<file path="src/rtl/jump_branch_sequencer.sv">
// -----------------------------------------------------------------------------
// jump_branch_sequencer
//
// Hardwired control sequencer for instruction fetch and the control-transfer
// instructions jr, jal and conditional branch. It steps through T-states and
// drives the Datapath2 control inputs. The fetch includes optional memory wait
// states, and a start/busy/done handshake frames each instruction.
//
// Every output is decoded from the state register (Moore style), so a state's
// signals hold for its whole cycle. The one exception is PCin in T6, which
// follows con_ff within that cycle.
//
// Ports
//   clk          in   1            clock, rising edge
//   clr          in   1            asynchronous active-high reset
//   start        in   1            begin one fetch+execute, sampled only in IDLE
//   ir           in   DATA_WIDTH   instruction register contents (valid from T3)
//   con_ff       in   1            CON flip-flop output from the datapath
//   PCout, Zlowout, MDRout, Cout, Rout, BAout    out  bus-drive enables
//   MARin, Zin, PCin, MDRin, IRin, Yin, Rin, CONin out register load enables
//   Read         out  1            memory read strobe
//   Gra, Grb, Grc out 1            register-field selects
//   alu_op       out  5            ALU opcode to the datapath
//   busy         out  1            high in every state except IDLE
//   done         out  1            one-cycle pulse at the end of an instruction
//   illegal      out  1            valid with done: opcode was not BR/JAL/JR
//   tstate       out  4            current state code (debug)
// -----------------------------------------------------------------------------
module jump_branch_sequencer #(
    parameter int         DATA_WIDTH = 32,
    parameter int         MEM_WAIT   = 0,
    parameter logic [4:0] OP_BR      = 5'd18,
    parameter logic [4:0] OP_JAL     = 5'd19,
    parameter logic [4:0] OP_JR      = 5'd20,
    parameter logic [4:0] ALU_INC    = 5'd12,
    parameter logic [4:0] ALU_ADD    = 5'd3
) (
    input  logic                  clk,
    input  logic                  clr,
    input  logic                  start,
    input  logic [DATA_WIDTH-1:0] ir,
    input  logic                  con_ff,
    output logic                  PCout,
    output logic                  Zlowout,
    output logic                  MDRout,
    output logic                  Cout,
    output logic                  Rout,
    output logic                  BAout,
    output logic                  MARin,
    output logic                  Zin,
    output logic                  PCin,
    output logic                  MDRin,
    output logic                  IRin,
    output logic                  Yin,
    output logic                  Rin,
    output logic                  CONin,
    output logic                  Read,
    output logic                  Gra,
    output logic                  Grb,
    output logic                  Grc,
    output logic [4:0]            alu_op,
    output logic                  busy,
    output logic                  done,
    output logic                  illegal,
    output logic [3:0]            tstate
);

    typedef enum logic [3:0] {
        S_IDLE = 4'd0,
        S_T0   = 4'd1,
        S_T1   = 4'd2,
        S_T2   = 4'd3,
        S_T3   = 4'd4,
        S_T4   = 4'd5,
        S_T5   = 4'd6,
        S_T6   = 4'd7,
        S_DONE = 4'd8
    } state_t;

    // Value of the wait counter in the final T1 cycle (the memory data is ready).
    localparam logic [3:0] WAIT_LAST = 4'(MEM_WAIT);

    state_t     state_q, state_d;
    logic [3:0] wait_q, wait_d;
    logic       illegal_q, illegal_d;
    logic       is_br_q, is_br_d;
    logic [4:0] opcode_s;
    logic       unused_ir_s;

    // True when the opcode is one of the control-transfer instructions handled here.
    function automatic logic op_is_legal(input logic [4:0] op);
        return (op == OP_BR) || (op == OP_JAL) || (op == OP_JR);
    endfunction

    assign opcode_s    = ir[DATA_WIDTH-1 -: 5];
    assign unused_ir_s = ^ir[DATA_WIDTH-6:0];
    assign tstate      = state_q;

    // State, wait counter and decode-time flags; clr abandons any instruction.
    always_ff @(posedge clk or posedge clr) begin
        if (clr) begin
            state_q   <= S_IDLE;
            wait_q    <= 4'd0;
            illegal_q <= 1'b0;
            is_br_q   <= 1'b0;
        end else begin
            state_q   <= state_d;
            wait_q    <= wait_d;
            illegal_q <= illegal_d;
            is_br_q   <= is_br_d;
        end
    end

    // Next-state logic, wait counting and capture of decode results.
    always_comb begin
        state_d   = state_q;
        wait_d    = wait_q;
        illegal_d = illegal_q;
        is_br_d   = is_br_q;
        case (state_q)
            S_IDLE: begin
                if (start) begin
                    state_d   = S_T0;
                    wait_d    = 4'd0;
                    illegal_d = 1'b0;
                    is_br_d   = 1'b0;
                end else begin
                    state_d   = S_IDLE;
                end
            end
            S_T0: begin
                state_d = S_T1;
                wait_d  = 4'd0;
            end
            S_T1: begin
                if (wait_q == WAIT_LAST) begin
                    state_d = S_T2;
                    wait_d  = 4'd0;
                end else begin
                    wait_d  = wait_q + 4'd1;
                end
            end
            S_T2: begin
                state_d = S_T3;
            end
            S_T3: begin
                // The instruction type is latched here so later states do not
                // depend on ir staying stable.
                is_br_d   = (opcode_s == OP_BR);
                illegal_d = !op_is_legal(opcode_s);
                if ((opcode_s == OP_JAL) || (opcode_s == OP_BR)) begin
                    state_d = S_T4;
                end else begin
                    state_d = S_DONE;
                end
            end
            S_T4: begin
                if (is_br_q) begin
                    state_d = S_T5;
                end else begin
                    state_d = S_DONE;
                end
            end
            S_T5: begin
                state_d = S_T6;
            end
            S_T6: begin
                state_d = S_DONE;
            end
            S_DONE: begin
                state_d = S_IDLE;
            end
            default: begin
                state_d   = S_IDLE;
                wait_d    = 4'd0;
                illegal_d = 1'b0;
                is_br_d   = 1'b0;
            end
        endcase
    end

    // Control-signal decode. Each state drives at most one bus source.
    always_comb begin
        PCout   = 1'b0;
        Zlowout = 1'b0;
        MDRout  = 1'b0;
        Cout    = 1'b0;
        Rout    = 1'b0;
        BAout   = 1'b0;
        MARin   = 1'b0;
        Zin     = 1'b0;
        PCin    = 1'b0;
        MDRin   = 1'b0;
        IRin    = 1'b0;
        Yin     = 1'b0;
        Rin     = 1'b0;
        CONin   = 1'b0;
        Read    = 1'b0;
        Gra     = 1'b0;
        Grb     = 1'b0;
        Grc     = 1'b0;
        alu_op  = 5'd0;
        busy    = 1'b1;
        done    = 1'b0;
        illegal = 1'b0;
        case (state_q)
            S_IDLE: begin
                busy = 1'b0;
            end
            S_T0: begin
                PCout  = 1'b1;
                MARin  = 1'b1;
                Zin    = 1'b1;
                alu_op = ALU_INC;
            end
            S_T1: begin
                Read = 1'b1;
                // PC+1 is written back only once, however long the read stalls.
                if (wait_q == 4'd0) begin
                    Zlowout = 1'b1;
                    PCin    = 1'b1;
                end else begin
                    Zlowout = 1'b0;
                    PCin    = 1'b0;
                end
                if (wait_q == WAIT_LAST) begin
                    MDRin = 1'b1;
                end else begin
                    MDRin = 1'b0;
                end
            end
            S_T2: begin
                MDRout = 1'b1;
                IRin   = 1'b1;
            end
            S_T3: begin
                case (opcode_s)
                    OP_JR: begin
                        Gra  = 1'b1;
                        Rout = 1'b1;
                        PCin = 1'b1;
                    end
                    OP_JAL: begin
                        // Link: the already-incremented PC goes into Rb.
                        PCout = 1'b1;
                        Grb   = 1'b1;
                        Rin   = 1'b1;
                    end
                    OP_BR: begin
                        Gra   = 1'b1;
                        Rout  = 1'b1;
                        CONin = 1'b1;
                    end
                    default: begin
                        Gra = 1'b0;
                    end
                endcase
            end
            S_T4: begin
                if (is_br_q) begin
                    PCout = 1'b1;
                    Yin   = 1'b1;
                end else begin
                    Gra  = 1'b1;
                    Rout = 1'b1;
                    PCin = 1'b1;
                end
            end
            S_T5: begin
                Cout   = 1'b1;
                Zin    = 1'b1;
                alu_op = ALU_ADD;
            end
            S_T6: begin
                // The branch target is loaded only when the condition holds.
                Zlowout = 1'b1;
                PCin    = con_ff;
            end
            S_DONE: begin
                done    = 1'b1;
                illegal = illegal_q;
            end
            default: begin
                busy = 1'b0;
            end
        endcase
    end

endmodule

</file>
<file path="config.mk">
export PLATFORM = ihp-sg13g2
export DESIGN_NAME = jump_branch_sequencer
export DESIGN_NICKNAME = d
export VERILOG_FILES = /design/src/rtl/jump_branch_sequencer.sv
export SDC_FILE = /design/constraint.sdc
export NUM_CORES = 1
export LEC_CHECK = 0
export BUFFER_PORTS_ARGS = -buffer_cell sg13g2_buf_2
export CORE_AREA = 20 20 83 86
export CTS_CLUSTER_DIAMETER = 30
export DETAILED_ROUTE_END_ITERATION = 6
export DIE_AREA = 0 0 103 106
export PLACE_DENSITY = 0.69
export SYNTH_ARGS = -nofsm -noshare
export SYNTH_HDL_FRONTEND = slang
export SYNTH_SLANG_ARGS = --single-unit
export TNS_END_PERCENT = 5
</file>
<file path="constraint.sdc">
create_clock -name clk -period 2.7 [get_ports clk]
set_input_delay 0.54 -clock clk [delete_from_list [all_inputs] [get_ports clk]]
set_output_delay 0.54 -clock clk [all_outputs]
set_load 0.02 [all_outputs]
</file>
# Yosys cells after proc, flatten, opt, wreduce, memory -nomap -nowiden
# Index checks and enable logic that the tools add are counted.
[word_totals]
output_inout_bits = 30
n_memories = 0
ram_bits = 0
in_bits = 36
regBits = 10
rom_bits = 0
latchBits = 0
elab_cells = 67
[op_classes]
addsub = 1
n_eq_ne = 13
muxes = 35
n_reduce_logical = 12
bitwise_logic = 2
shifts = 0
multipliers = 0
div_mod_pow = 0
n_lt_le_gt_ge = 0
[ops]
columns = ["operator", "count"]
rows = [
  ["$pmux 4 s8", 1],
  ["$mux 1", 21],
  ["$mux 4", 5],
  ["$eq 4x3->1 const B", 4],
  ["$eq 5x5->1 const B", 3],
  ["$pmux 4 s3", 1],
  ["$pmux 1 s3", 3],
  ["$eq 4x2->1 const B", 2],
  ["$logic_not 4->1", 2],
  ["$pmux 4 s2", 1],
  ["$reduce_or 8->1", 1],
  ["$reduce_or 7->1", 1],
  ["$reduce_or 6->1", 1],
  ["$add 4x1->4 const B", 1],
  ["$eq 4x1->1 const B", 1],
  ["$eq 4x4->1 const B", 1],
  ["$ne 2x2->1 const B", 2],
  ["$pmux 1 s2", 2],
  ["$pmux 1 s4", 1],
  ["$reduce_and 2->1", 2],
  ["$reduce_or 2->1", 2],
  ["$logic_or 1x1->1", 2],
  ["$not 1->1", 2],
  ["$logic_not 1->1", 1],
]

# Depth between registers and ports, before layout
# Gate-level depths: netlist (run 1).
[depth]
depth_word = 5
depth_mapped = 6
ltp_nobuf = 5

# Worst setup path before layout (run 1)
# Ideal clock, no wire load.
[synth_path]
kind = "in2out"
startpoint = "in ir[30]"
endpoint = "out Rout"
arrival_ns = 1.247
path_slack_ns = 0.913
path_buffers = 1
cell_stages = 5
cell_sequence = "nand2b_1 -> nor4_2 -> a21oi_1 -> o21ai_1 -> buf_1"
[synth_between]
elab_chain_len = 4
word_cells_on_any_way = 5
classes_between = "eq/ne: 2; mux: 2; reduce/logical: 1"
[synth_lines]
columns = ["element", "line_no", "text"]
rows = [
  ["start, declared", "41", "input logic [DATA_WIDTH-1:0] ir,"],
  ["$eq 5x5->1", "n/a", ""],
  ["$reduce_or 2->1 (no source line) (*)", "n/a", ""],
  ["$mux 1 (*)", "n/a", ""],
  ["$pmux 1 s2 (*)", "n/a", ""],
  ["end, declared", "47", "output logic Rout,"],
]
# Every way passes the cells marked *; elsewhere a longest branch is shown, timed or not.

# Worst setup path in the final report (run 1)
[layout_path]
startpoint = "reg state_q[0], in the netlist tstate[0]"
endpoint = "out Rout"
[layout_between]
elab_chain_len = 2
word_cells_on_any_way = 3
classes_between = "eq/ne: 2; mux: 1"
[layout_lines]
columns = ["element", "line_no", "text"]
rows = [
  ["start, declared", "83", "state_t state_q, state_d;"],
  ["start signal, assigned", "107", "state_q <= state_d;"],
  ["$eq 4x3->1", "206", "case (state_q)"],
  ["$pmux 1 s2 (*)", "206", ""],
]
# Marked as above.

==> impl_metrics.py, run 1 <==
metrics = {
    "outcome": {
        "status": "complete, no violations",
    },
    "final_layout": {
        "fin_util": 0.456,
        "nets": 181,
        "layout-drive-gt1-share": 0.329,
        "syn_to_final_growth_pct": 18.5,
        "diodes": 0,
    },
    "clock_tree": {
        "clkLatencyLatePin_ns": 0.15,
        "cts_setup_buffers": 0,
        "clockBufferDepth": 2,
        "cts_tree": "built",
        "numCtsBuffers": 3,
        "cts.clk_slew.worst_paths_ns": 0.06,
        "htreeDepth": 1,
        "root_buffer": "buf_2",
        "hold_buffers": 0,
        "postCtsResizedCells": 0,
        "cts_sinks": 10,
    },
    "setup_path": {
        "cp_max_fo": 8,
        "reg2regPathDepth": 5,
        "critPathCaptureType": "output port",
        "worst_setup_path_start_kind": "flop",
        "arrival_ns": 1.26,
        "required_ns": 2.16,
        "path_class": "reg2out",
    },
    "routing": {
        "via_count": 783,
        "dr_wl_metal3_um": 1370,
        "drcViolationCount": 0,
        "post_drt_wl_per_cell_um": 22.7,
        "wl_metal4_um": 17,
        "routed_wl_um": 3250,
        "drtIter0Drc": 43,
        "drtPass1Iterations": 4,
        "routed.top_layer": "Metal4",
        "vias_per_cell": 5.48,
        "wl_metal2_um": 1860,
        "antenna_left": 0,
    },
    "die": {
        "nWellTaps": 0,
        "io-pin-count": 66,
        "die_y_um": 106,
        "placement_rows": 16,
        "dieWidth_um": 103,
        "core_um2": 3770,
        "die_area_um2": 10900,
        "start_util": 0.385,
    },
    "logic_synthesis": {
        "yosysUniqueCellTypes": 29,
        "ys_seq_area_frac": 0.337,
        "synthTopCellsByCount": "buf_1, dfrbpq_1, nand2b_1, o21ai_1",
        "yosysWarnings": 1,
        "synth.area.top_cells": "dfrbpq_1, nand2b_1, o21ai_1, buf_1, a21o_1",
        "synth_top_cell_area_share": 0.337,
        "yosysTopAreaCell": "dfrbpq_1",
        "ys.flop_type": "dfrbpq_1",
        "netlist_instances": 111,
        "ys_ff_latch": 10,
        "syn-cell-area_um2": 1450,
        "avgSynthCellArea_um2": 13.1,
    },
    "sta": {
        "fmax_mhz": 555,
        "slew_viol_final": 0,
        "setup_viol": 0,
        "fin_skew_ns": 0.00597,
        "min_period_over_period": 0.667,
        "fin_crit_ns": 1.80,
        "fin_ws_ns": 0.898,
        "drv_fanout": 0,
        "setup_tns_ns": 0,
        "grt_setup_unrepaired": "false",
        "slew_headroom": 0.906,
        "hold_violations": 0,
        "max_slew.worst_pin.slew_ns": 0.235,
    },
    "grt": {
        "grt_pass1_vias": 810,
        "track_usage": 0.0418,
        "grt_max_degree": 9,
        "overflow": 0,
        "antenna_found_initial": 0,
        "grt_pass1_wl_um": 5020,
    },
    "placement": {
        "dp_hpwl_um": 2800,
        "preCtsSetupSlack_ns": 0.904,
        "port_buffers": 35,
        "gp_congestion": 0.546,
    },
    "hold_path": {
        "hold_path_class": "reg2reg",
        "whs_path_depth": 1,
    },
    "power": {
        "peakVddDrop_mv": 2.68,
        "p_per_area_nw_per_um2": 451,
        "power_leakage_nw": 133,
    },
    "flow_run": {
        "cap_violations": 0,
    },
}
## cells by family after synthesis
group           synth area share
other cells              0.00499
buf+inv                    0.134
xor+xnor                  0.0200
simple gates               0.357
flops                      0.337
compound gates             0.147
## report_power, final
group	internal, mW	switching [mW]	total (mW)
sequential	0.246	0.0277	0.274
combinational	0.173	0.280	0.453
clock	0.0220	0.0269	0.0490
## cells in the final DEF, fill, tap and decap left out
cell,n
or2_1,2
nor3_1,5
tielo,3
nand3_1,3
dfrbpq_1,10
inv_2,3
inv_1,7
buf_2,38
and4_1,1
o21ai_1,9
buf_1,6
nor2_1,8
nand2b_1,9
nor3_2,3
nand4_1,1
and2_1,4
nand3b_1,1
nand2_1,8
a22oi_1,3
nor2_2,1
a21oi_1,4
nor4_1,2
nor2b_1,2
or3_1,1
a21o_1,5
nor4_2,2
xnor2_1,2
## state kept, by name, indices dropped and copies added (netlist names)
name       count
illegal_q      1
wait_q         4
tstate         4
is_br_q        1
## worst max-delay path: stages, from the launching register on
cell and delay, ns:
dfrbpq_1 0.28, buf_1 0.17, nor2b_1 0.18, nand2_1 0.13, or2_1 0.13, o21ai_1 0.06, buf_2 0.14
## worst paths after layout
path / end / from / slack, ns
max: Rout / tstate[0] / 0.90
min in group asynchronous: wait_q[2] / clr / 0.67
max in group asynchronous: illegal_q / clr / 1.79
min reg2reg: illegal_q / illegal_q / 0.32
max reg2reg: wait_q[1] / tstate[2] / 1.60
min: illegal_q / illegal_q / 0.32
## layout make-up
cell class                 count  area [µm²]
timing repair buffer          41         361
fill                         257        2050
multi-input combinational     76         762
sequential                    10         490
inverter                      10        59.9
clock buffer                   3        27.2
tie                            3        21.8
## metal layers
layer | vias up | global-route usage
Metal5 | - | 0
Metal4 | 0 | 0
Metal3 | 8 | 0.0632
Metal2 | 346 | 0.111
Metal1 | 429 | -
## stage by stage
step	area [µm²]	total power [mW]	std cells	hold slack, ns
global route	1720	0.832	143	0.334
CTS	1720	0.785	143	0.319
finish	1720	0.776	143	0.317
floorplan	1470	0.604	113	0.290
detailed placement	1690	0.735	140	0.304
global placement	1690	0.730	140	0.303
No activity file was read; power rests on OpenSTA's default activity.
==> run 2, diff against run 1 <==
--- a/config.mk
+++ b/config.mk
@@ -5,12 +5,13 @@
 export SDC_FILE = /design/constraint.sdc
 export NUM_CORES = 1
 export LEC_CHECK = 0
+export ABC_AREA = 1
 export BUFFER_PORTS_ARGS = -buffer_cell sg13g2_buf_2
 export CORE_AREA = 20 20 83 86
 export CTS_CLUSTER_DIAMETER = 30
 export DETAILED_ROUTE_END_ITERATION = 6
 export DIE_AREA = 0 0 103 106
-export PLACE_DENSITY = 0.69
+export PLACE_DENSITY = 0.65
 export SYNTH_ARGS = -nofsm -noshare
 export SYNTH_HDL_FRONTEND = slang
 export SYNTH_SLANG_ARGS = --single-unit
==> constraint.sdc (replaced) <==
create_clock -name clk -period 1.8 [get_ports clk]
set_input_delay 0.36 -clock clk [delete_from_list [all_inputs] [get_ports clk]]
set_output_delay 0.36 -clock clk [all_outputs]
set_load 0.02 [all_outputs]
==> run 2 against run 1 <==
  * Synthesized cell count grew 3.6%
  * Critical path depth shrank 1
  * Non-clock buffer count shrank 5
  * Die area is the same
  * Critical path type unchanged
  * Count of clock-buffer cells in the layout is the same
  * Sequential power grew 54%
  * Global-route usage shrank 0.14 points
  * First-iteration DRC count grew 47%
  * Worst setup slack lost 0.53 ns
  * Cell count grew 2.1%
  * Register-to-register slack lost 0.76 ns
  * Highest routed layer unchanged
  * Flip-flop and latch count is the same
==> impl_metrics.py, run 2 <==
metrics = {
    "final_layout": {
        "mostFrequentLayoutCell": "buf_2",
        "final_cell_mix": "buf_2, nand2_1, inv_1",
        "diodes": 0,
        "fillerInstances": 263,
        "seqCellArea_um2": 490,
        "fin_util": 0.423,
        "finalNonFillerCells": 146,
        "stdcell_area_um2": 1590,
        "layout-drive-gt1-share": 0.308,
        "multi_input_area_um2": 637,
        "syn_to_final_growth_pct": 22.6,
        "nets": 184,
    },
    "logic_synthesis": {
        "synthTopCellsByCount": "nand2_1, inv_1, nand3_1, nor2_1",
        "synth_top_cell_area_share": 0.377,
        "ys_seq_area_frac": 0.377,
        "synthMuxAreaShare": 0,
        "syn-cell-area_um2": 1300,
        "synth.area.top_cells": "dfrbpq_1, nand2_1, nand3_1, nor2_1, inv_1",
        "synth_comb_area_leader": "simple AND/OR/NAND/NOR gates",
        "synthSimpleGateAreaFrac": 0.483,
        "yosysMostFrequentCell": "nand2_1",
        "avgSynthCellArea_um2": 11.3,
        "synth-compound-area-share": 0.00697,
        "synth_xor_area_frac": 0,
        "netlist_instances": 115,
        "yosysUniqueCellTypes": 16,
        "yosysWarnings": 1,
        "ys_ff_latch": 10,
        "ys.flop_type": "dfrbpq_1",
        "yosysTopAreaCell": "dfrbpq_1",
    },
    "die": {
        "nWellTaps": 0,
        "die_area_um2": 10900,
        "die_y_um": 106,
        "placement_rows": 16,
        "dieWidth_um": 103,
        "io-pin-count": 66,
        "start_util": 0.345,
        "core_um2": 3770,
    },
    "power": {
        "peakVddDrop_mv": 3.16,
        "p_seq_frac": 0.385,
        "switching_share": 0.430,
        "combPwrFrac": 0.542,
        "clockPowerShare": 0.074,
        "p_per_area_nw_per_um2": 688,
        "power_mw": 1.10,
        "internal_power_mw": 0.625,
        "power_switching_mw": 0.472,
        "power_leakage_nw": 140,
    },
    "grt": {
        "grt_max_degree": 8,
        "grt_pass1_vias": 724,
        "track_usage": 0.0404,
        "overflow": 0,
        "grt_pass1_wl_um": 4690,
        "antenna_found_initial": 0,
    },
    "sta": {
        "grt_setup_unrepaired": "false",
        "hold_slack_ns": 0.298,
        "slew_viol_final": 0,
        "setup_tns_ns": 0,
        "hold_violations": 0,
        "slew_headroom": 0.913,
        "fmax_mhz": 697,
        "fin_ws_ns": 0.365,
        "max_slew.worst_pin.slew_ns": 0.217,
        "fin_crit_ns": 1.44,
        "drv_fanout": 0,
        "setup_viol": 0,
        "min_period_over_period": 0.797,
        "fin_skew_ns": 0.00898,
    },
    "clock_tree": {
        "clkLatencyLatePin_ns": 0.16,
        "numCtsBuffers": 3,
        "cts_setup_buffers": 0,
        "cts_sinks": 10,
        "postCtsResizedCells": 0,
        "clockBufferDepth": 2,
        "cts_tree": "built",
        "cts.clk_slew.worst_paths_ns": 0.07,
        "root_buffer": "buf_2",
        "htreeDepth": 1,
        "hold_buffers": 0,
    },
    "routing": {
        "wl_metal2_um": 1800,
        "drcViolationCount": 0,
        "vias_per_cell": 5.03,
        "wl_metal4_um": 134,
        "dr_wl_metal3_um": 1170,
        "via_count": 734,
        "post_drt_wl_per_cell_um": 21.3,
        "drtPass1Iterations": 4,
        "drtIter0Drc": 63,
        "antenna_left": 0,
        "routed_wl_um": 3110,
    },
    "placement": {
        "preCtsSetupSlack_ns": 0.450,
        "port_buffers": 35,
        "gp_congestion": 0.489,
        "placed_cell_area_um2": 1570,
        "dp_hpwl_um": 2710,
        "dp_cells": 143,
    },
    "flow_run": {
        "cap_violations": 0,
    },
    "setup_path": {
        "required_ns": 1.44,
        "cp_max_fo": 6,
        "critPathCaptureType": "output port",
        "path_class": "reg2out",
        "worst_setup_path_start_kind": "flop",
        "arrival_ns": 1.08,
    },
    "outcome": {
        "status": "complete, no violations",
    },
    "hold_path": {
        "hold_path_class": "reg2reg",
    },
}
run 2: worst paths after layout:
kind                       startpoint   endpoint  slack (ns)  depth (start not counted)
max                         tstate[3]    Zlowout        0.36                          5
min                           is_br_q    is_br_q        0.30                          2
max reg2reg                 tstate[3]  wait_q[0]        0.84                          5
min reg2reg                   is_br_q    is_br_q        0.30                          2
max in group asynchronous         clr  tstate[2]        1.06                          3
min in group asynchronous         clr  wait_q[1]        0.49                          2
run 2: cell type report:
type,instances,share of cell area
repair buffers,36,0.204
inverters,17,0.0592
multi-input cells,77,0.399
tie cells,3,0.0137
flip-flops and latches,10,0.307
clock buffers,3,0.0171
run 2: layer usage:
metal | global-route usage | part of all wire
Metal5 | 0 | 0
Metal4 | 0 | 0.043
Metal3 | 0.0513 | 0.38
Metal2 | 0.121 | 0.58
run 2: cell families (layout without fill, tap and decap cells):
group,count (synthesis),in the layout
other cells,1,3
compound gates,1,1
buf+inv,27,56
flops,10,10
simple gates,76,76
run 2: power by group through the flow:
stage	registers (mW)	logic [mW]	clock network, mW
after global routing	0.427	0.656	0.0924
after floorplan	0.441	0.365	0
after global placement	0.425	0.595	0
after CTS	0.423	0.608	0.0839
final	0.422	0.594	0.0808
after detailed placement	0.428	0.607	0
run 2: worst max-delay path, stage by stage, from the launching register on:
cell and delay, ns:
dfrbpq_1 0.25, nor2_2 0.12, nand3_1 0.23, nor2b_2 0.12, nand2b_1 0.09, buf_2 0.10
==> run 3, diff against run 2 <==
--- a/config.mk
+++ b/config.mk
@@ -5,13 +5,13 @@
 export SDC_FILE = /design/constraint.sdc
 export NUM_CORES = 1
 export LEC_CHECK = 0
-export ABC_AREA = 1
+export ABC_AREA = 0
 export BUFFER_PORTS_ARGS = -buffer_cell sg13g2_buf_2
 export CORE_AREA = 20 20 83 86
 export CTS_CLUSTER_DIAMETER = 30
 export DETAILED_ROUTE_END_ITERATION = 6
 export DIE_AREA = 0 0 103 106
-export PLACE_DENSITY = 0.65
+export PLACE_DENSITY = 0.72
 export SYNTH_ARGS = -nofsm -noshare
 export SYNTH_HDL_FRONTEND = slang
 export SYNTH_SLANG_ARGS = --single-unit
==> constraint.sdc (replaced) <==
create_clock -name clk -period 1.2 [get_ports clk]
set_input_delay 0.24 -clock clk [delete_from_list [all_inputs] [get_ports clk]]
set_output_delay 0.24 -clock clk [all_outputs]
set_load 0.02 [all_outputs]
==> run 3 against run 2 <==
  * The flow now finishes with violations (negative setup slack)
  * Wire length is 9.9% higher
  * Flip-flop and latch count stayed put
  * Via count is 15% higher
  * Critical endpoint is now PCin
==> impl_metrics.py, run 3 (same netlist as run 1, synthesis figures left out) <==
metrics = {
    "routing": {
        "drtPass1Iterations": 4,
        "vias_per_cell": 5.43,
        "antenna_left": 0,
        "drtIter0Drc": 30,
        "drcViolationCount": 0,
        "post_drt_wl_per_cell_um": 22.0,
        "routed_wl_um": 3420,
        "via_count": 842,
    },
    "die": {
        "core_um2": 3770,
        "placement_rows": 16,
        "dieWidth_um": 103,
        "io-pin-count": 66,
        "die_area_um2": 10900,
        "start_util": 0.385,
        "die_y_um": 106,
        "nWellTaps": 0,
    },
    "clock_tree": {
        "clockBufferDepth": 2,
        "htreeDepth": 1,
        "root_buffer": "buf_2",
        "cts_sinks": 10,
        "numCtsBuffers": 3,
        "cts.clk_slew.worst_paths_ns": 0.06,
        "hold_buffers": 0,
        "clkLatencyLatePin_ns": 0.16,
        "cts_tree": "built",
    },
    "sta": {
        "slew_headroom": 0.907,
        "max_slew.worst_pin.slew_ns": 0.233,
        "setup_tns_ns": -0.0150,
        "setup_viol": 2,
        "fmax_mhz": 826,
        "drv_fanout": 0,
        "fin_skew_ns": 0.00522,
        "fin_ws_ns": -0.0110,
        "fin_crit_ns": 1.21,
        "hold_violations": 0,
        "grt_setup_unrepaired": "true",
        "min_period_over_period": 1.01,
        "slew_viol_final": 0,
    },
    "final_layout": {
        "fillerInstances": 255,
        "nets": 192,
        "layout-drive-gt1-share": 0.361,
        "mostFrequentLayoutCell": "buf_2",
        "final_cell_mix": "buf_2, buf_1, nand2b_1, o21ai_1",
        "syn_to_final_growth_pct": 26.2,
        "finalNonFillerCells": 155,
        "diodes": 0,
    },
    "grt": {
        "grt_pass1_wl_um": 5120,
        "grt_pass1_vias": 809,
        "overflow": 0,
        "grt_max_degree": 9,
        "track_usage": 0.0426,
        "antenna_found_initial": 0,
    },
    "placement": {
        "dp_cells": 145,
        "port_buffers": 35,
        "dp_hpwl_um": 2870,
        "gp_congestion": 0.537,
    },
    "setup_path": {
        "critPathCaptureType": "output port",
        "worst_setup_path_start_kind": "flop",
        "arrival_ns": 0.97,
        "r2r-start": "tstate[1]",
        "required_ns": 0.96,
        "reg2regPathDepth": 6,
        "cp_max_fo": 6,
        "crit_start": "tstate[0]",
        "path_class": "reg2out",
        "regToRegSetupSlack_ns": 0.17,
    },
    "power": {
        "p_per_area_nw_per_um2": 1010,
        "power_leakage_nw": 125,
        "peakVddDrop_mv": 7.37,
        "power_mw": 1.85,
    },
    "hold_path": {
        "whs_path_depth": 3,
        "hold_path_class": "in2reg",
        "hold_start": "ir[27]",
    },
    "flow_run": {
        "cap_violations": 0,
    },
    "outcome": {
        "status": "finished, violations left",
        "violations": "negative setup slack",
    },
}
-- run 3: layer usage --
layer	vias up	part of all wire	routed length [µm]	global-route usage
Metal1	454	-	-	-
Metal2	356	0.60	2040	0.125
Metal3	32	0.37	1260	0.0563
Metal4	0	0.033	113	0
Metal5	-	0	0	0
-- run 3: path summary, 6_finish.rpt --
kind                              to
setup / recovery                PCin
hold / removal               is_br_q
setup reg to reg           wait_q[3]
hold reg to reg            illegal_q
max in group asynchronous  tstate[1]
min in group asynchronous  illegal_q
-- run 3: repair_timing --
action / in CTS / in global routing
setup buffers: 2 / 4
endpoints found under the setup margin: 7 / 9
pin swaps: 2 / 3
cloned: 0 / 0
resized for setup: 3 / 3
-- run 3: final cells by class --
class                   count  area [µm²]  area share
repair buffers             52         448       0.244
clock buffers               4        34.5      0.0188
multi-input cells          76         769       0.419
inverters                  10        59.9      0.0326
tie cells                   3        21.8      0.0119
flip-flops and latches     10         501       0.273
-- run 3: per-stage QoR --
stage	utilization	setup WS, ns	instance area (µm²)	hold WS (ns)
detailed placement	0.460	-0.000254	1730	0.308
global route	0.486	-0.0975	1830	0.293
floorplan	-	-0.0452	1470	0.290
global placement	0.460	0.0480	1730	0.306
finish	0.486	-0.0110	1830	0.294
CTS	0.476	-0.0189	1800	0.289
-- run 3: worst max-delay path: stages, from the launching register on --
cell      delay [ns]
dfrbpq_2        0.23
nor2_2          0.09
nand3_1         0.14
inv_2           0.07
and2_1          0.11
nand3b_1        0.08
buf_2           0.10
-- run 3: power by group --
group,total (mW),internal [mW],switching (mW)
Sequential,0.634,0.564,0.0696
Combinational,1.09,0.444,0.646
Clock,0.128,0.0590,0.0686
Total,1.85,1.07,0.784
